**config.mk**
```make
export PLATFORM = asap7
export DESIGN_NAME = multicycle_controller
export DESIGN_NICKNAME = d
export VERILOG_FILES = /design/src/rtl/multicycle_controller.sv
export SDC_FILE = /design/constraint.sdc
export NUM_CORES = 1
export LEC_CHECK = 0
export BUFFER_PORTS_ARGS = -buffer_cell BUFx2_ASAP7_75t_R
export CAP_MARGIN = 20
export CELL_PAD_IN_SITES_DETAIL_PLACEMENT = 1
export CELL_PAD_IN_SITES_GLOBAL_PLACEMENT = 2
export CORE_UTILIZATION = 28
export CORNER = WC
export DETAILED_ROUTE_END_ITERATION = 7
export PLACE_DENSITY_LB_ADDON = 0.1
export SETUP_SLACK_MARGIN = 20.0
export SYNTH_ARGS = -nofsm -noshare
export SYNTH_HDL_FRONTEND = slang
export SYNTH_SLANG_ARGS = --single-unit
```
**constraint.sdc**
```tcl
# times in ps, capacitances in fF
create_clock -name clk -period 340 [get_ports clk]
set_clock_uncertainty 10 [all_clocks]
set_input_delay 51 -clock clk [delete_from_list [all_inputs] [get_ports clk]]
set_output_delay 51 -clock clk [all_outputs]
set_load 5 [all_outputs]
```
**src/rtl/multicycle_controller.sv**
```systemverilog
// Multicycle control FSM for the PhilosophyV core: sequences fetch/decode/execute/memory/writeback
// with a ready/request memory handshake, a timeout watchdog and illegal-opcode trapping.
module multicycle_controller #(
  parameter int OPCODE_WIDTH    = 7,
  parameter int ALU_SRC_B_WIDTH = 2,
  parameter int WB_SRC_WIDTH    = 2,
  parameter int MEM_TIMEOUT     = 16
) (
  input  logic                       clk,
  input  logic                       rst,
  input  logic [OPCODE_WIDTH-1:0]    opCode,
  input  logic                       mem_ready,
  input  logic                       branchTaken,
  output logic                       PCWrite,
  output logic                       PCSrc,
  output logic                       IRWrite,
  output logic                       ALUOverride,
  output logic                       ALUSrcA,
  output logic [ALU_SRC_B_WIDTH-1:0] ALUSrcB,
  output logic                       regFileWrite,
  output logic [WB_SRC_WIDTH-1:0]    regFileWriteSrc,
  output logic                       mem_req,
  output logic                       mem_we,
  output logic                       mem_addr_src,
  output logic                       illegal_instr,
  output logic                       mem_fault,
  output logic [3:0]                 state_out
);

  localparam int CW = $clog2(MEM_TIMEOUT);
  localparam logic [CW-1:0] TMO_LAST = CW'(MEM_TIMEOUT - 1);

  localparam logic [OPCODE_WIDTH-1:0] OP_ALU_R  = OPCODE_WIDTH'(7'b0110011);
  localparam logic [OPCODE_WIDTH-1:0] OP_ALU_I  = OPCODE_WIDTH'(7'b0010011);
  localparam logic [OPCODE_WIDTH-1:0] OP_LOAD   = OPCODE_WIDTH'(7'b0000011);
  localparam logic [OPCODE_WIDTH-1:0] OP_STORE  = OPCODE_WIDTH'(7'b0100011);
  localparam logic [OPCODE_WIDTH-1:0] OP_BRANCH = OPCODE_WIDTH'(7'b1100011);
  localparam logic [OPCODE_WIDTH-1:0] OP_JAL    = OPCODE_WIDTH'(7'b1101111);

  localparam logic [ALU_SRC_B_WIDTH-1:0] SRCB_RS2  = ALU_SRC_B_WIDTH'(2'd0);
  localparam logic [ALU_SRC_B_WIDTH-1:0] SRCB_IMM  = ALU_SRC_B_WIDTH'(2'd1);
  localparam logic [ALU_SRC_B_WIDTH-1:0] SRCB_FOUR = ALU_SRC_B_WIDTH'(2'd2);
  localparam logic [WB_SRC_WIDTH-1:0]    WB_ALU_SRC = WB_SRC_WIDTH'(2'd0);
  localparam logic [WB_SRC_WIDTH-1:0]    WB_MEM_SRC = WB_SRC_WIDTH'(2'd1);
  localparam logic [WB_SRC_WIDTH-1:0]    WB_PC4_SRC = WB_SRC_WIDTH'(2'd2);

  typedef enum logic [3:0] {
    S_FETCH  = 4'd0,  S_DECODE = 4'd1,  S_EXEC_R = 4'd2,  S_EXEC_I = 4'd3,
    S_ADDR   = 4'd4,  S_MEM_RD = 4'd5,  S_MEM_WR = 4'd6,  S_WB_ALU = 4'd7,
    S_WB_MEM = 4'd8,  S_BRANCH = 4'd9,  S_JAL    = 4'd10, S_TRAP   = 4'd11
  } state_t;

  state_t                       state_r, state_next_s;
  logic [CW-1:0]                tmo_cnt_r, tmo_cnt_next_s;
  logic                         mem_fault_r, is_store_r;
  logic                         in_mem_s, expire_s;
  logic                         pc_write_s, pc_src_s, ir_write_s, alu_override_s, alu_src_a_s;
  logic [ALU_SRC_B_WIDTH-1:0]   alu_src_b_s;
  logic                         rf_write_s, mem_req_s, mem_we_s, mem_addr_src_s, illegal_s;
  logic [WB_SRC_WIDTH-1:0]      rf_src_s;

  // Next-state, watchdog and Moore output decode
  always_comb begin
    state_next_s   = state_r;
    pc_write_s     = 1'b0;
    pc_src_s       = 1'b0;
    ir_write_s     = 1'b0;
    alu_override_s = 1'b0;
    alu_src_a_s    = 1'b0;
    alu_src_b_s    = SRCB_RS2;
    rf_write_s     = 1'b0;
    rf_src_s       = WB_ALU_SRC;
    mem_req_s      = 1'b0;
    mem_we_s       = 1'b0;
    mem_addr_src_s = 1'b0;
    illegal_s      = 1'b0;
    in_mem_s = (state_r == S_FETCH) || (state_r == S_MEM_RD) || (state_r == S_MEM_WR);
    // mem_ready in the expiring cycle wins over the timeout
    expire_s = in_mem_s && !mem_ready && (tmo_cnt_r == TMO_LAST);
    if (in_mem_s && !mem_ready && !expire_s) begin
      tmo_cnt_next_s = tmo_cnt_r + CW'(1);
    end else begin
      tmo_cnt_next_s = '0;
    end
    case (state_r)
      S_FETCH: begin
        mem_req_s      = 1'b1;
        alu_src_b_s    = SRCB_FOUR;
        alu_override_s = 1'b1;
        if (mem_ready) begin
          ir_write_s   = 1'b1;
          pc_write_s   = 1'b1;
          state_next_s = S_DECODE;
        end else begin
          state_next_s = S_FETCH;
        end
      end
      S_DECODE: begin
        alu_src_b_s    = SRCB_IMM;
        alu_override_s = 1'b1;
        case (opCode)
          OP_ALU_R:          state_next_s = S_EXEC_R;
          OP_ALU_I:          state_next_s = S_EXEC_I;
          OP_LOAD, OP_STORE: state_next_s = S_ADDR;
          OP_BRANCH:         state_next_s = S_BRANCH;
          OP_JAL:            state_next_s = S_JAL;
          default:           state_next_s = S_TRAP;
        endcase
      end
      S_EXEC_R: begin
        alu_src_a_s  = 1'b1;
        state_next_s = S_WB_ALU;
      end
      S_EXEC_I: begin
        alu_src_a_s  = 1'b1;
        alu_src_b_s  = SRCB_IMM;
        state_next_s = S_WB_ALU;
      end
      S_ADDR: begin
        alu_src_a_s    = 1'b1;
        alu_src_b_s    = SRCB_IMM;
        alu_override_s = 1'b1;
        state_next_s   = is_store_r ? S_MEM_WR : S_MEM_RD;
      end
      S_MEM_RD: begin
        mem_req_s      = 1'b1;
        mem_addr_src_s = 1'b1;
        if (mem_ready) begin
          state_next_s = S_WB_MEM;
        end else if (expire_s) begin
          state_next_s = S_FETCH;
        end else begin
          state_next_s = S_MEM_RD;
        end
      end
      S_MEM_WR: begin
        mem_req_s      = 1'b1;
        mem_we_s       = 1'b1;
        mem_addr_src_s = 1'b1;
        if (mem_ready || expire_s) begin
          state_next_s = S_FETCH;
        end else begin
          state_next_s = S_MEM_WR;
        end
      end
      S_WB_ALU: begin
        rf_write_s   = 1'b1;
        state_next_s = S_FETCH;
      end
      S_WB_MEM: begin
        rf_write_s   = 1'b1;
        rf_src_s     = WB_MEM_SRC;
        state_next_s = S_FETCH;
      end
      S_BRANCH: begin
        alu_src_a_s  = 1'b1;
        pc_write_s   = branchTaken;
        pc_src_s     = 1'b1;
        state_next_s = S_FETCH;
      end
      S_JAL: begin
        pc_write_s   = 1'b1;
        pc_src_s     = 1'b1;
        rf_write_s   = 1'b1;
        rf_src_s     = WB_PC4_SRC;
        state_next_s = S_FETCH;
      end
      S_TRAP: begin
        illegal_s    = 1'b1;
        state_next_s = S_FETCH;
      end
      default: begin
        state_next_s = S_FETCH;
      end
    endcase
  end

  // State, watchdog counter, sticky fault and load/store selector
  always_ff @(posedge clk or posedge rst) begin
    if (rst) begin
      state_r     <= S_FETCH;
      tmo_cnt_r   <= '0;
      mem_fault_r <= 1'b0;
      is_store_r  <= 1'b0;
    end else begin
      state_r     <= state_next_s;
      tmo_cnt_r   <= tmo_cnt_next_s;
      mem_fault_r <= mem_fault_r | expire_s;
      if (state_r == S_DECODE) begin
        is_store_r <= (opCode == OP_STORE);
      end else begin
        is_store_r <= is_store_r;
      end
    end
  end

  // Write enables are suppressed while reset is held
  assign PCWrite         = pc_write_s & ~rst;
  assign IRWrite         = ir_write_s & ~rst;
  assign regFileWrite    = rf_write_s & ~rst;
  assign PCSrc           = pc_src_s;
  assign ALUOverride     = alu_override_s;
  assign ALUSrcA         = alu_src_a_s;
  assign ALUSrcB         = alu_src_b_s;
  assign regFileWriteSrc = rf_src_s;
  assign mem_req         = mem_req_s;
  assign mem_we          = mem_we_s;
  assign mem_addr_src    = mem_addr_src_s;
  assign illegal_instr   = illegal_s;
  assign mem_fault       = mem_fault_r;
  assign state_out       = state_r;

endmodule

```
**asap7_excerpts/config.mk**
```make
# Excerpt of asap7/config.mk
# A value set with ?= is a default, which the design's own settings replace.
export DONT_USE_CELLS          = *x1p*_ASAP7* *xp*_ASAP7*
export DONT_USE_CELLS          += SDF* ICG*
export IO_PLACER_H             ?= M4
export IO_PLACER_V             ?= M5
export MIN_ROUTING_LAYER       ?= M2
export MIN_CLK_ROUTING_LAYER   ?= M4
export MAX_ROUTING_LAYER       ?= M7
```
**asap7_excerpts/tech.lef**
```lef
# Excerpt of asap7/lef/asap7_tech_1x_201209.lef
LAYER M2
  TYPE ROUTING ;
  DIRECTION HORIZONTAL ;
  WIDTH 0.018 ;
  PITCH 0.045 0.036 ;
END M2
LAYER M3
  TYPE ROUTING ;
  DIRECTION VERTICAL ;
  PITCH 0.036 ;
  WIDTH 0.018 ;
END M3
LAYER M4
  TYPE ROUTING ;
  DIRECTION HORIZONTAL ;
  PITCH 0.048 ;
  WIDTH 0.024 ;
END M4
LAYER M5
  TYPE ROUTING ;
  DIRECTION VERTICAL ;
  PITCH 0.048 ;
  WIDTH 0.024 ;
END M5
LAYER M6
  TYPE ROUTING ;
  DIRECTION HORIZONTAL ;
  PITCH 0.064 ;
  WIDTH 0.032 ;
END M6
LAYER M7
  TYPE ROUTING ;
  DIRECTION VERTICAL ;
  PITCH 0.064 ;
  WIDTH 0.032 ;
  TYPE ROUTING ;
  DIRECTION VERTICAL ;
END M7
# Excerpt of asap7/lef/asap7sc7p5t_28_R_1x_220121a.lef
SITE asap7sc7p5t
  CLASS CORE ;
  SIZE 0.054 BY 0.270 ;
END asap7sc7p5t
```
**asap7_excerpts/setRC.tcl**
```tcl
# Excerpt of asap7/setRC.tcl
# Resistance in kohm and capacitance in fF, per um of wire. Final timing uses extracted values instead.
set_layer_rc -layer M2 -resistance 4.62311E-02 -capacitance 1.84542E-01
set_layer_rc -layer M3 -resistance 3.63251E-02 -capacitance 1.53955E-01
set_layer_rc -layer M4 -resistance 2.03083E-02 -capacitance 1.89434E-01
set_layer_rc -layer M5 -resistance 1.93005E-02 -capacitance 1.71593E-01
set_layer_rc -layer M6 -resistance 1.18619E-02 -capacitance 1.76146E-01
set_layer_rc -layer M7 -resistance 1.25311E-02 -capacitance 1.47030E-01
set_wire_rc -signal -resistance 3.23151E-02 -capacitance 1.73323E-01
set_wire_rc -clock -resistance 5.13971E-02 -capacitance 1.44549E-01
```
**asap7_excerpts/cells.lib**
```liberty
/* Excerpt of the cell library that the flow read, with its values unchanged. Cells: for some kinds
   of gate, the type with the most total area after synthesis of run 1. It also covers part of the
   worst setup path after layout of run 1. Delay tables are given for some arcs of that path, cut to
   the rows and columns near its slews and loads. Where several tables fit an arc's edges, the
   slowest sets its delay; tables that set no delay on this path are left out. Further tables are
   examples, with their first few index points only. Units and nominal conditions, the same in each
   file, are given once. Other cells, attributes and tables are omitted. */
/* asap7/lib/NLDM/asap7sc7p5t_AO_RVT_SS_nldm_211120.lib.gz */
library (asap7sc7p5t_AO_RVT_SS_nldm_211120) {
  delay_model : table_lookup;
  capacitive_load_unit (1,ff);
  leakage_power_unit : "1pW";
  time_unit : "1ps";
  voltage_unit : "1V";
  nom_temperature : 100;
  nom_voltage : 0.63;
  operating_conditions (PVT_0P63V_100C) {
    process : 1;
    temperature : 100;
    voltage : 0.63;
  }
  lu_table_template (delay_template_7x7_x1) {
    variable_1 : input_net_transition;
    variable_2 : total_output_net_capacitance;
  }
  cell (AO21x1_ASAP7_75t_R) {
    area : 0.08748;
    leakage_power () {
      value : 1595.57;
    }
    pin (Y) {
      direction : output;
      function : "(A1 * A2) + (B)";
      max_capacitance : 46.08;
      timing () {
        related_pin : "B";
        timing_sense : positive_unate;
        timing_type : combinational;
        when : "(!A1 * A2)";
        cell_fall (delay_template_7x7_x1) {
          index_1 ("10, 20");
          index_2 ("0.72, 1.44");
          values ( \
            "32.5565, 37.1781", \
            "34.9007, 39.5338" \
          );
        }
      }
    }
    pin (A1) {
      direction : input;
      capacitance : 0.514506;
    }
    pin (A2) {
      direction : input;
      capacitance : 0.528252;
    }
    pin (B) {
      direction : input;
      capacitance : 0.529141;
    }
  }
  cell (AO32x1_ASAP7_75t_R) {
    area : 0.11664;
    pin (Y) {
      direction : output;
      function : "(A1 * A2 * A3) + (B1 * B2)";
      max_capacitance : 46.08;
      timing () {
        related_pin : "B2";
        timing_sense : positive_unate;
        timing_type : combinational;
        when : "(A1 * A2 * !A3 * B1)";
        cell_fall (delay_template_7x7_x1) {
          index_1 ("10, 20");
          index_2 ("0.72, 1.44, 2.88");
          values ( \
            "44.4481, 49.647, 58.4521", \
            "47.0937, 52.4011, 61.1537" \
          );
        }
      }
    }
    pin (A1) {
      direction : input;
      capacitance : 0.466978;
    }
    pin (A2) {
      direction : input;
      capacitance : 0.382854;
    }
    pin (A3) {
      direction : input;
      capacitance : 0.431154;
    }
    pin (B1) {
      direction : input;
      capacitance : 0.415392;
    }
    pin (B2) {
      direction : input;
      capacitance : 0.373094;
    }
  }
}
/* asap7/lib/NLDM/asap7sc7p5t_INVBUF_RVT_SS_nldm_220122.lib.gz */
library (asap7sc7p5t_INVBUF_RVT_SS_nldm_211120) {
  lu_table_template (delay_template_7x7_x1) {
    variable_1 : input_net_transition;
    variable_2 : total_output_net_capacitance;
  }
  cell (BUFx3_ASAP7_75t_R) {
    area : 0.08748;
    pin (Y) {
      direction : output;
      function : "A";
      max_capacitance : 92.16;
      timing () {
        related_pin : "A";
        timing_sense : positive_unate;
        timing_type : combinational;
        cell_fall (delay_template_7x7_x1) {
          index_1 ("10, 20, 40, 80");
          index_2 ("2.88, 5.76");
          values ( \
            "29.8185, 35.4588", \
            "33.4763, 39.1304", \
            "40.4033, 46.0787", \
            "51.3206, 57.2445" \
          );
        }
      }
    }
    pin (A) {
      direction : input;
      capacitance : 0.587707;
    }
  }
  cell (BUFx6f_ASAP7_75t_R) {
    area : 0.1458;
    leakage_power () {
      value : 5657.71;
    }
    pin (Y) {
      direction : output;
      function : "A";
      max_capacitance : 184.32;
    }
    pin (A) {
      direction : input;
      capacitance : 1.11924;
    }
  }
}
/* asap7/lib/NLDM/asap7sc7p5t_SEQ_RVT_SS_nldm_220123.lib */
library (asap7sc7p5t_SEQ_RVT_SS_nldm_220123) {
  lu_table_template (delay_template_7x7) {
    variable_1 : input_net_transition;
    variable_2 : total_output_net_capacitance;
  }
  power_lut_template (passive_power_template_7x1) {
    variable_1 : input_transition_time;
  }
  cell (DFFASRHQNx1_ASAP7_75t_R) {
    area : 0.37908;
    leakage_power () {
      value : 4004.39;
    }
    pin (QN) {
      direction : output;
      function : "IQN";
      max_capacitance : 46.08;
      timing () {
        related_pin : "CLK";
        timing_sense : non_unate;
        timing_type : rising_edge;
        cell_fall (delay_template_7x7) {
          index_1 ("20, 40");
          index_2 ("1.44, 2.88");
          values ( \
            "95.2297, 109.433", \
            "102.134, 116.347" \
          );
        }
      }
    }
    pin (CLK) {
      direction : input;
      capacitance : 0.433982;
      internal_power () {
        when : "(!D * !RESETN * !SETN * !QN)";
        rise_power (passive_power_template_7x1) {
          index_1 ("5, 10, 20");
          values ( \
            "0.212268, 0.210696, 0.208206" \
          );
        }
      }
    }
    pin (D) {
      direction : input;
      capacitance : 0.527811;
    }
    pin (RESETN) {
      direction : input;
      capacitance : 0.704025;
    }
    pin (SETN) {
      direction : input;
      capacitance : 1.02641;
    }
    ff (IQN,IQNN) {
      clear : "!SETN";
      clocked_on : "CLK";
      next_state : "!D";
      preset : "!RESETN";
    }
  }
}
/* asap7/lib/NLDM/asap7sc7p5t_SIMPLE_RVT_SS_nldm_211120.lib.gz */
library (asap7sc7p5t_SIMPLE_RVT_SS_nldm_211120) {
  lu_table_template (delay_template_7x7_x1) {
    variable_1 : input_net_transition;
    variable_2 : total_output_net_capacitance;
  }
  power_lut_template (power_template_7x7_x1) {
    variable_1 : input_transition_time;
    variable_2 : total_output_net_capacitance;
  }
  cell (AND2x4_ASAP7_75t_R) {
    area : 0.1458;
    pin (Y) {
      direction : output;
      function : "(A * B)";
      max_capacitance : 184.32;
      timing () {
        related_pin : "A";
        timing_sense : positive_unate;
        timing_type : combinational;
        cell_fall (delay_template_7x7_x1) {
          index_1 ("10, 20, 40, 80");
          index_2 ("2.88, 5.76");
          values ( \
            "30.2668, 34.9419", \
            "33.8165, 38.4801", \
            "41.166, 45.7894", \
            "52.9337, 57.8123" \
          );
        }
      }
    }
    pin (A) {
      direction : input;
      capacitance : 0.952813;
    }
    pin (B) {
      direction : input;
      capacitance : 0.914873;
    }
  }
  cell (AND3x1_ASAP7_75t_R) {
    area : 0.08748;
    leakage_power () {
      value : 1507.8;
    }
    pin (Y) {
      direction : output;
      function : "(A * B * C)";
      max_capacitance : 46.08;
      internal_power () {
        related_pin : "C";
        rise_power (power_template_7x7_x1) {
          index_1 ("5, 10, 20");
          index_2 ("0.72, 1.44");
          values ( \
            "0.080771, 0.0837725", \
            "0.0788434, 0.0817782", \
            "0.0761583, 0.0789073" \
          );
        }
      }
    }
    pin (A) {
      direction : input;
      capacitance : 0.548668;
    }
    pin (B) {
      direction : input;
      capacitance : 0.511133;
    }
    pin (C) {
      direction : input;
      capacitance : 0.510343;
    }
  }
  cell (NAND2x1_ASAP7_75t_R) {
    area : 0.08748;
    leakage_power () {
      value : 1019.9;
    }
    pin (Y) {
      direction : output;
      function : "(!A) + (!B)";
      max_capacitance : 46.08;
    }
    pin (A) {
      direction : input;
      capacitance : 0.924899;
    }
    pin (B) {
      direction : input;
      capacitance : 0.924444;
    }
  }
}
```
* Use of the excerpt's cells after synthesis of run 1
Cells by type:
- DFFASRHQNx1 | number 10, total area 3.791 um2
- AND3x1 | number 11, total area 0.962 um2
- AO21x1 | number 6, total area 0.525 um2
- NAND2x1 | number 6, total area 0.525 um2
- BUFx6f | number 3, total area 0.437 um2
- AO32x1 | number 3, total area 0.350 um2
- AND2x4 | number 1, total area 0.146 um2
- BUFx3 | number 1, total area 0.087 um2
- types not in the excerpt (23) | number 63, total area 5.774 um2
- total | number 104, total area 12.597 um2

* Worst setup path after layout of run 1, arc by arc
Loads are pin plus wire capacitance. Wire resistance can move a delay away from a plain table lookup.
Start of the path: path kind reg2out, launch clock arrival 57.2 ps
Arc by arc:
- DFFASRHQNx1 | arc CLK to QN, transitions rise to fall, wire delay to the input 0.0 ps, input slew 31.2 ps, fanout 4, output load 2.53 fF, arc delay 109.7 ps, arrival at the output 166.9 ps
- BUFx3 | arc A to Y, transitions fall to fall, wire delay to the input 0.2 ps, input slew 57.0 ps, fanout 5, output load 5.67 fF, arc delay 50.4 ps, arrival at the output 217.4 ps
- AND2x4 | arc A to Y, transitions fall to fall, wire delay to the input 0.6 ps, input slew 28.0 ps, fanout 2, output load 1.36 fF, arc delay 34.3 ps, arrival at the output 252.4 ps
- AO21x1 | arc B to Y, transitions fall to fall, wire delay to the input 0.1 ps, input slew 11.3 ps, fanout 1, output load 0.77 fF, arc delay 33.2 ps, arrival at the output 285.6 ps
- AO32x1 | arc B2 to Y, transitions fall to fall, wire delay to the input 0.1 ps, input slew 15.6 ps, fanout 1, output load 0.69 fF, arc delay 45.7 ps, arrival at the output 331.4 ps
- BUFx3 | arc A to Y, transitions fall to fall, wire delay to the input 0.1 ps, input slew 18.0 ps, fanout 1, output load 5.13 fF, arc delay 36.9 ps, arrival at the output 368.4 ps
End of the path: arrival 368.9 ps, required time 279.0 ps, slack -89.9 ps

==> results_dict.tcl, run 1 <==
set metrics [dict create \
    drc 0 \
    cp-end-kind "output pin" \
    cts_buffer_depth 2 \
    finish.utilization 0.545 \
    dp_hpwl_um 270 \
    synth.avg_cell_area_um2 0.121 \
    async_reset_ff_frac 1.00 \
    outcome "complete, but fails checks" \
    clkLatencyLatePin_ps 58 \
    cts-root-buf "BUFx2" \
    grt_pass1_vias 1230 \
    netlist-cell-type-count 31 \
    max_freq_mhz 2330 \
    seqPwrFrac 0.089 \
    pin_count 30 \
    clkTransAtPathRegs_ps 32 \
    worstPathRequired_ps 279 \
    final_net_count 196 \
    ys_warn_count 1 \
    ys_top_cells_by_area "DFFASRHQNx1 (30%), AND3x1 (7.6%), AND2x2 (6.9%)" \
    switchingPower_uw 154 \
    die_w_um 8.71 \
    ys_ff_latch 10 \
    final.min_clock_period_ps 430 \
    violations "setup timing" \
    power_frac_clock 0.062 \
    rows 24 \
    min_path_type "in -> reg" \
    switching_share 0.392 \
    drt_wl_total_um 368 \
    final_area_um2 23.4 \
    synth_fa_ha_area_frac 0 \
    setup_viol 25 \
    fin_cells 232 \
    dp_cells 209 \
    drt_iter0_markers 25 \
    dr_total_vias 1253 \
    worst_ir_drop_vdd_mv 2.90 \
    die_h_um 8.71 \
    p_per_area_nw_per_um2 16800 \
    wl_per_cell_um 1.59 \
    final_common_cell "BUFx2" \
    path_class "reg -> out" \
    synth-xor-area-share 0.0266 \
    layout_common_cells "BUFx2 (32), BUFx6f (27), BUFx3 (14), DFFASRHQNx1 (10), TIEHIx1 (10)" \
    portBuffers 29 \
    drv_slew 0 \
    cts_hold_buffers 0 \
    grt-ovfl-total 0 \
    rsz0062_at_grt "yes" \
    worstPathArrival_ps 369 \
    yosys.area.top_type "DFFASRHQNx1" \
    r2r_slack_ps -64 \
    dr.pass1.iters 3 \
    synth_cells 104 \
    die-area_um2 75.8 \
    maxCapViolations 0 \
    final_antenna_net_count 0 \
    grt_max_degree 11 \
    place_area_um2 18.4 \
    synth_simple_gate_area_frac 0.377 \
    layout-drive-gt1-share 0.614 \
    area_delta_synth_final_pct 86.1 \
    p_total_uw 394 \
    synth_comb_area_leader "simple AND/OR/NAND/NOR gates" \
    grt_first_pass_wirelength_um 568 \
    n_antenna_cell 0 \
    dr_wl_m4_um 25 \
    syn_area_um2 12.6 \
    avgViaCountPerCell 5.40 \
    fin_tns_setup_ps -1360 \
    relSlewSlack 0.783 \
    cts_buffers 3 \
    synth_top_area_frac 0.301 \
    coreArea_um2 43.0 \
    hold_violations 0 \
    synth_compound_area_frac 0.168 \
    leakagePower_uw 0.353 \
    grt_usage 0.0585 \
    internal-power_uw 239 \
    cp_max_fo 5 \
    yosysSeqAreaShare 0.301 \
    drt-m2-wl_um 139 \
    start_util 0.293 \
    start_kind "flop" \
    ys.flop_type "DFFASRHQNx1" \
    finalCritPeriodShare 1.26 \
    cts_max_level 1 \
    worst_slack_ps -89.9 \
    route.m3.wl_um 186 \
    numClockSinks 10 \
    cts_tree "done" \
    pwr-share-comb 0.849 \
    place.gp.congestion 0.487 \
    tightest_slew_ps 69.4 \
]
[layout make-up]
cell class,instances,area (um2)
Clock buffer,4,0.394
Multi-Input combinational cell,72,7.74
Fill cell,327,19.6
Inverter,11,0.714
Tie cell,10,0.437
Timing Repair Buffer,77,8.97
Sequential cell,10,3.79
Tap cell,48,1.40
[per-stage QoR]
| step | hold WS, ps | setup WS (ps) |
|---|---|---|
| 2_1_floorplan | 50.7 | -18.1 |
| 3_3_place_gp | 71.7 | -32.4 |
| 3_5_place_dp | 73.2 | -36.4 |
| 4_1_cts | 9.90 | -90.2 |
| 5_1_grt | 6.87 | -99.6 |
| 6_report | 10.9 | -89.9 |
[power groups by stage]
stage               registers, uW  logic [uW]  clock network, uW
floorplan                    38.9         163                  0
global placement             35.8         221                  0
detailed placement           36.0         221                  0
CTS                          35.4         290               24.7
global route                 35.5         344               25.3
finish                       35.2         334               24.3
[flip-flops by register name, summed over array words and instances, names as in the netlist]
signal      flops
is_store_r      1
state_out       4
tmo_cnt_r       4
mem_fault       1
[final timing paths]
kind / endpoint / depth (start not counted) / from
max: ALUSrcA / 5 / state_out[3]
min: is_store_r / 2 / opCode[5]
max reg2reg: state_out[2] / 8 / state_out[1]
min reg2reg: mem_fault / 1 / mem_fault
max in group asynchronous: tmo_cnt_r[1] / 3 / rst
min in group asynchronous: state_out[0] / 3 / rst
[layer usage]
layer / global-route usage / share of wire / vias up
M7: 0 / 0 / -
M6: 0 / 0 / 0
M5: 0.0249 / 0.043 / 0
M4: 0.0146 / 0.068 / 18
M3: 0.116 / 0.51 / 59
M2: 0.128 / 0.38 / 670
M1: - / - / 506
[kinds of logic after synthesis]
| group | count (synthesis) |
|---|---|
| AND/OR/NAND/NOR | 51 |
| buffers and inverters | 21 |
| AO/OA/AOI/OAI | 19 |
| flip-flops | 10 |
| XOR/XNOR | 2 |
| other | 1 |
[what timing repair did]
action / CTS / global route
pin swaps: 22 / 16
setup endpoints to repair: 27 / 27
resized for setup: 75 / 35
setup buffers: 9 / 15
gates cloned: 0 / 0
[critical path, stage by stage, from the launching register on]
cell and delay (ps):
DFFASRHQNx1 110, BUFx3 50, AND2x4 34, AO21x1 33
AO32x1 46, BUFx3 37
[Yosys cell counts (3+ instances only)]
master        n
AND4x1        4
BUFx2         5
BUFx6f        3
DFFASRHQNx1  10
AO21x1        6
OR2x2         5
INVx2         3
AO32x1        3
INVx1         7
NAND2x1       6
OR3x1         4
AND2x2       10
AND3x1       11
NOR2x1        4
OR4x1         3
Note: power is estimated with default switching activity, not from simulation.
==> inputs of run 2 (changes only) <==
--- a/config.mk
+++ b/config.mk
@@ -13,5 +13,5 @@
 export CORNER = WC
 export DETAILED_ROUTE_END_ITERATION = 7
-export PLACE_DENSITY_LB_ADDON = 0.1
+export PLACE_DENSITY_LB_ADDON = 0.25
 export SETUP_SLACK_MARGIN = 20.0
 export SYNTH_ARGS = -nofsm -noshare
--- a/constraint.sdc
+++ b/constraint.sdc
@@ -4,3 +4,3 @@
 set_input_delay 51 -clock clk [delete_from_list [all_inputs] [get_ports clk]]
 set_output_delay 51 -clock clk [all_outputs]
-set_load 5 [all_outputs]
+set_load 2 [all_outputs]
==> results_dict.tcl, run 2 (synthesized netlist as in run 1, its figures left out) <==
set metrics [dict create \
    min_to "is_store_r" \
    max_freq_mhz 2320 \
    reg2reg_depth 7 \
    critPathSlowestCell "DFFASRHQNx1" \
    start_util 0.293 \
    avgViaCountPerCell 5.56 \
    final_area_um2 20.6 \
    grt-ovfl-total 0 \
    leakagePower_uw 0.281 \
    final.min_clock_period_ps 431 \
    internal-power_uw 194 \
    relSlewSlack 0.778 \
    worstPathArrival_ps 370 \
    rr_endpoint "state_out[2]" \
    critical_path.top_delay_family "flip-flops" \
    crit_path_frequent_cell "AND3x1" \
    cp-end-kind "output pin" \
    layout-drive-gt1-share 0.579 \
    start_kind "flop" \
    seqPwrFrac 0.116 \
    min_path_type "in -> reg" \
    wl_per_cell_um 1.62 \
    cts_tree "done" \
    dp_hpwl_um 264 \
    final_net_count 183 \
    path_class "reg -> out" \
    layout_common_cells "BUFx2 (30), BUFx6f (21), BUFx3 (16), DFFASRHQNx1 (10), TIEHIx1 (10)" \
    place.gp.congestion 0.492 \
    numClockSinks 10 \
    cp_cell_sequence "BUFx6f, AND3x1, OR2x2, AO32x1, AND3x1, BUFx3" \
    dr_total_vias 1217 \
    cts_max_level 1 \
    dp_cells 200 \
    grt_first_pass_wirelength_um 542 \
    cpPeakStageDelay_ps 110 \
    cts_buffers 3 \
    drv_slew 0 \
    coreArea_um2 43.0 \
    finalCritPeriodShare 1.27 \
    maxCapViolations 0 \
    drc 0 \
    area_delta_synth_final_pct 63.7 \
    die_w_um 8.71 \
    holdPathStages 2 \
    cp_max_fo 7 \
    portBuffers 29 \
    switchingPower_uw 116 \
    path_buf_inv 2 \
    holdCritStartpoint "opCode[5]" \
    outcome "complete, but fails checks" \
    fin_cells 219 \
    drt_wl_total_um 354 \
    place_area_um2 17.4 \
    pwr-share-comb 0.806 \
    die-area_um2 75.8 \
    cts-root-buf "BUFx2" \
    grt_pass1_vias 1198 \
    violations "setup timing" \
    final_antenna_net_count 0 \
    setup_viol 24 \
    n_fill_cell 298 \
    worst_ir_drop_vdd_mv 2.32 \
    grt_usage 0.0551 \
    hold_violations 0 \
    rsz0062_at_grt "yes" \
    clkTransAtPathRegs_ps 31 \
    worst_slack_ps -91.0 \
    worstPathRequired_ps 279 \
    r2r-start "state_out[1]" \
    switching_share 0.374 \
    dr.pass1.iters 2 \
    pin_count 30 \
    tightest_slew_ps 70.9 \
    die_h_um 8.71 \
    n_antenna_cell 0 \
    p_per_area_nw_per_um2 15100 \
    drt_iter0_markers 20 \
    power_frac_clock 0.078 \
    grt_max_degree 11 \
    cts_buffer_depth 2 \
    clkLatencyLatePin_ps 58 \
    final_common_cell "BUFx2" \
    fin_tns_setup_ps -1167 \
    r2r_slack_ps -46 \
    rows 24 \
]
==> run 2: cell count changes in the layout (fill, tap and decap cells not counted), moves of 2 or more <==
cell | previous run | this run
BUFx12f | 6 | 0
BUFx6f | 27 | 21
INVx2 | 0 | 3
BUFx2 | 32 | 30
BUFx3 | 14 | 16
==> run 2: cell type report <==
cell class | instances | area, um2 | area share
Timing Repair Buffer | 64 | 6.43 | 0.312
Clock buffer | 4 | 0.394 | 0.0191
Sequential cell | 10 | 3.79 | 0.184
Inverter | 11 | 0.583 | 0.0283
Tie cell | 10 | 0.437 | 0.0212
Multi-Input combinational cell | 72 | 7.58 | 0.368
Tap cell | 48 | 1.40 | 0.0679
==> run 2: routing by layer <==
metal | part of all wire | vias up | wire length [um] | GRT usage
M7 | 0 | - | 0 | 0
M6 | 0 | 0 | 0 | 0
M5 | 0.037 | 0 | 13 | 0.0221
M4 | 0.059 | 20 | 21 | 0.0135
M3 | 0.50 | 57 | 176 | 0.114
M2 | 0.40 | 660 | 142 | 0.116
M1 | - | 480 | - | -
==> run 2: worst max-delay path by stage <==
| stage | from | to | slack (ps) | cells past startpoint |
|---|---|---|---|---|
| floorplan | state_out[2] | state_out[2] | -6 | 5 |
| global placement | state_out[1] | PCWrite | -20 | 6 |
| detailed placement | state_out[1] | PCWrite | -24 | 6 |
| CTS | state_out[1] | PCWrite | -91 | 6 |
| global route | state_out[1] | PCWrite | -97 | 6 |
| finish | state_out[1] | PCWrite | -91 | 6 |
==> run 2: worst reg2reg max path: stages (launching register included) <==
cell and delay [ps]:
DFFASRHQNx1 104, BUFx3 45, XOR2x1 38, AND3x2 51, BUFx6f 28, BUFx6f 21, AND2x4 24, AO221x2 42
==> run 2: stage by stage <==
stage                     setup slack [ps]   util  total power [uW]  hold WS (ps)
final                                -91.0  0.479               311          10.3
after global routing                 -97.2  0.479               322          9.13
after CTS                            -91.2  0.458               286          10.6
after detailed placement             -23.9  0.405               213          73.2
after global placement               -19.9  0.405               211          76.0
after floorplan                      -5.77      -               174          50.7
==> run 2: power groups by stage <==
stage | clock, uW | combinational (uW) | sequential (uW)
after floorplan | 0 | 136 | 38.6
after global placement | 0 | 175 | 36.4
after detailed placement | 0 | 176 | 36.6
after CTS | 25.0 | 225 | 36.0
after global routing | 25.4 | 260 | 36.3
final | 24.3 | 251 | 36.0
==> run 2: repair_timing <==
item,4_1_cts,5_1_grt
pin swaps,16,8
hold buffers,0,0
gates resized for setup,36,19
setup endpoints to repair,26,28
setup buffers,11,4
endpoints found under the hold margin,0,0
==> inputs of run 3 (changes only) <==
CORE_UTILIZATION = 31   (was 28)
clock period = 489 ps   (was 340 ps; I/O delays follow)
==> results_dict.tcl, run 3 (synthesized netlist as in run 1, its figures left out) <==
set metrics [dict create \
    drt_iter0_markers 25 \
    grt_first_pass_wirelength_um 491 \
    die-area_um2 70.1 \
    layout-drive-gt1-share 0.469 \
    path_class "reg -> out" \
    place.gp.congestion 0.484 \
    grt_pass1_vias 1094 \
    p_per_area_nw_per_um2 9030 \
    area_delta_synth_final_pct 30.3 \
    drc 0 \
    cp-end-kind "output pin" \
    p_total_uw 148 \
    grt_usage 0.0549 \
    finish.utilization 0.418 \
    final_net_count 155 \
    cts_buffers 3 \
    relSlewSlack 0.676 \
    coreArea_um2 39.2 \
    worstPathArrival_ps 375 \
    min_path_type "in -> reg" \
    crit_path_frequent_cell "BUFx2" \
    route.m3.wl_um 144 \
    clkLatencyLatePin_ps 58 \
    pin_count 30 \
    maxCapViolations 0 \
    wl_per_cell_um 1.57 \
    reg2reg_depth 4 \
    worst_ir_drop_vdd_mv 1.78 \
    clkTransAtPathRegs_ps 30 \
    n_antenna_cell 0 \
    grt_max_degree 16 \
    dr_wl_m4_um 24 \
    r2r-start "state_out[3]" \
    cts_hold_buffers 0 \
    critical_path.top_delay_family "flip-flops" \
    die_w_um 8.37 \
    leakagePower_uw 0.174 \
    final.min_clock_period_ps 458 \
    rsz0062_at_grt "no" \
    min_to "is_store_r" \
    drt_wl_total_um 296 \
    critPathSlowestCell "DFFASRHQNx1" \
    holdPathStages 2 \
    dr.pass1.iters 2 \
    grt-ovfl-total 0 \
    finalCritPeriodShare 0.936 \
    dr_total_vias 1107 \
    path_buf_inv 2 \
    outcome "finished, final reports clean" \
    start_kind "flop" \
    r2r_slack_ps 102 \
    final_antenna_net_count 0 \
    holdCritStartpoint "opCode[5]" \
    die_h_um 8.37 \
    layout_common_cells "BUFx2 (38), AND3x1 (11), AND2x2 (10), DFFASRHQNx1 (10), TIEHIx1 (10)" \
    cpPeakStageDelay_ps 133 \
    fin_tns_setup_ps 0 \
    rr_endpoint "state_out[2]" \
    numClockSinks 10 \
    portBuffers 29 \
    worstPathRequired_ps 406 \
    rows 23 \
    max_freq_mhz 2180 \
    n_fill_cell 282 \
    tightest_slew_ps 104 \
    cts-root-buf "BUFx2" \
    setup_viol 0 \
    cts_max_level 1 \
    dp_hpwl_um 234 \
    start_util 0.321 \
    cts_tree "done" \
    hold_violations 0 \
    avgViaCountPerCell 5.86 \
    cts_buffer_depth 2 \
    drv_slew 0 \
    drt-m2-wl_um 112 \
    final_common_cell "BUFx2" \
    cp_max_fo 11 \
    cp_cell_sequence "BUFx2, OR3x1, AOI21x1, BUFx2" \
]
-- run 3: cell types whose count changed in the layout (fill, tap and decap cells not counted), sizes merged --
cell and delta:
BUF -28
-- run 3: cell type report --
cell class / instances / area [um2] / share of cell area
Sequential cell: 10 / 3.79 / 0.231
Clock buffer: 4 / 0.394 / 0.0240
Multi-Input combinational cell: 72 / 7.20 / 0.439
Timing Repair Buffer: 36 / 2.70 / 0.164
Inverter: 11 / 0.554 / 0.0337
Tie cell: 10 / 0.437 / 0.0266
Tap cell: 46 / 1.34 / 0.0817
-- run 3: how the worst max path moves through the flow --
stage | startpoint | end | slack, ps | depth (start not counted)
after floorplan | state_out[1] | ALUSrcA | 105 | 6
after global placement | state_out[0] | ALUSrcA | 76 | 5
after detailed placement | state_out[0] | ALUSrcA | 67 | 5
after CTS | state_out[1] | PCWrite | 29 | 6
after global routing | state_out[3] | PCWrite | 21 | 5
final | state_out[3] | regFileWrite | 31 | 4
-- run 3: per-layer routing --
metal  up-vias  GRT usage  share of wire
M7           -          0              0
M6           0          0              0
M5           0     0.0260          0.051
M4          19     0.0188          0.081
M3          71      0.109           0.49
M2         593      0.115           0.38
M1         424          -              -
-- run 3: timing repair --
item / in CTS / in global routing
setup endpoints to repair: 3 / 2
setup buffers: 3 / 0
gates resized for setup: 0 / 2
-- run 3: report_power, final --
| group | internal, uW | switching, uW |
|---|---|---|
| registers | 21.8 | 6.33 |
| clock network | 10.2 | 6.38 |
| logic | 51.3 | 52.0 |
| total | 83.3 | 64.7 |
-- run 3: per-stage QoR --
| step | instances | cell area, um2 | hold WS (ps) | setup slack, ps |
|---|---|---|---|---|
| floorplan | 113 | 13.0 | 68.1 | 105 |
| global placement | 182 | 15.7 | 71.9 | 75.7 |
| detailed placement | 182 | 15.7 | 71.9 | 67.2 |
| CTS | 189 | 16.4 | 34.2 | 28.8 |
| global route | 189 | 16.4 | 32.9 | 20.7 |
| finish | 189 | 16.4 | 35.6 | 31.2 |
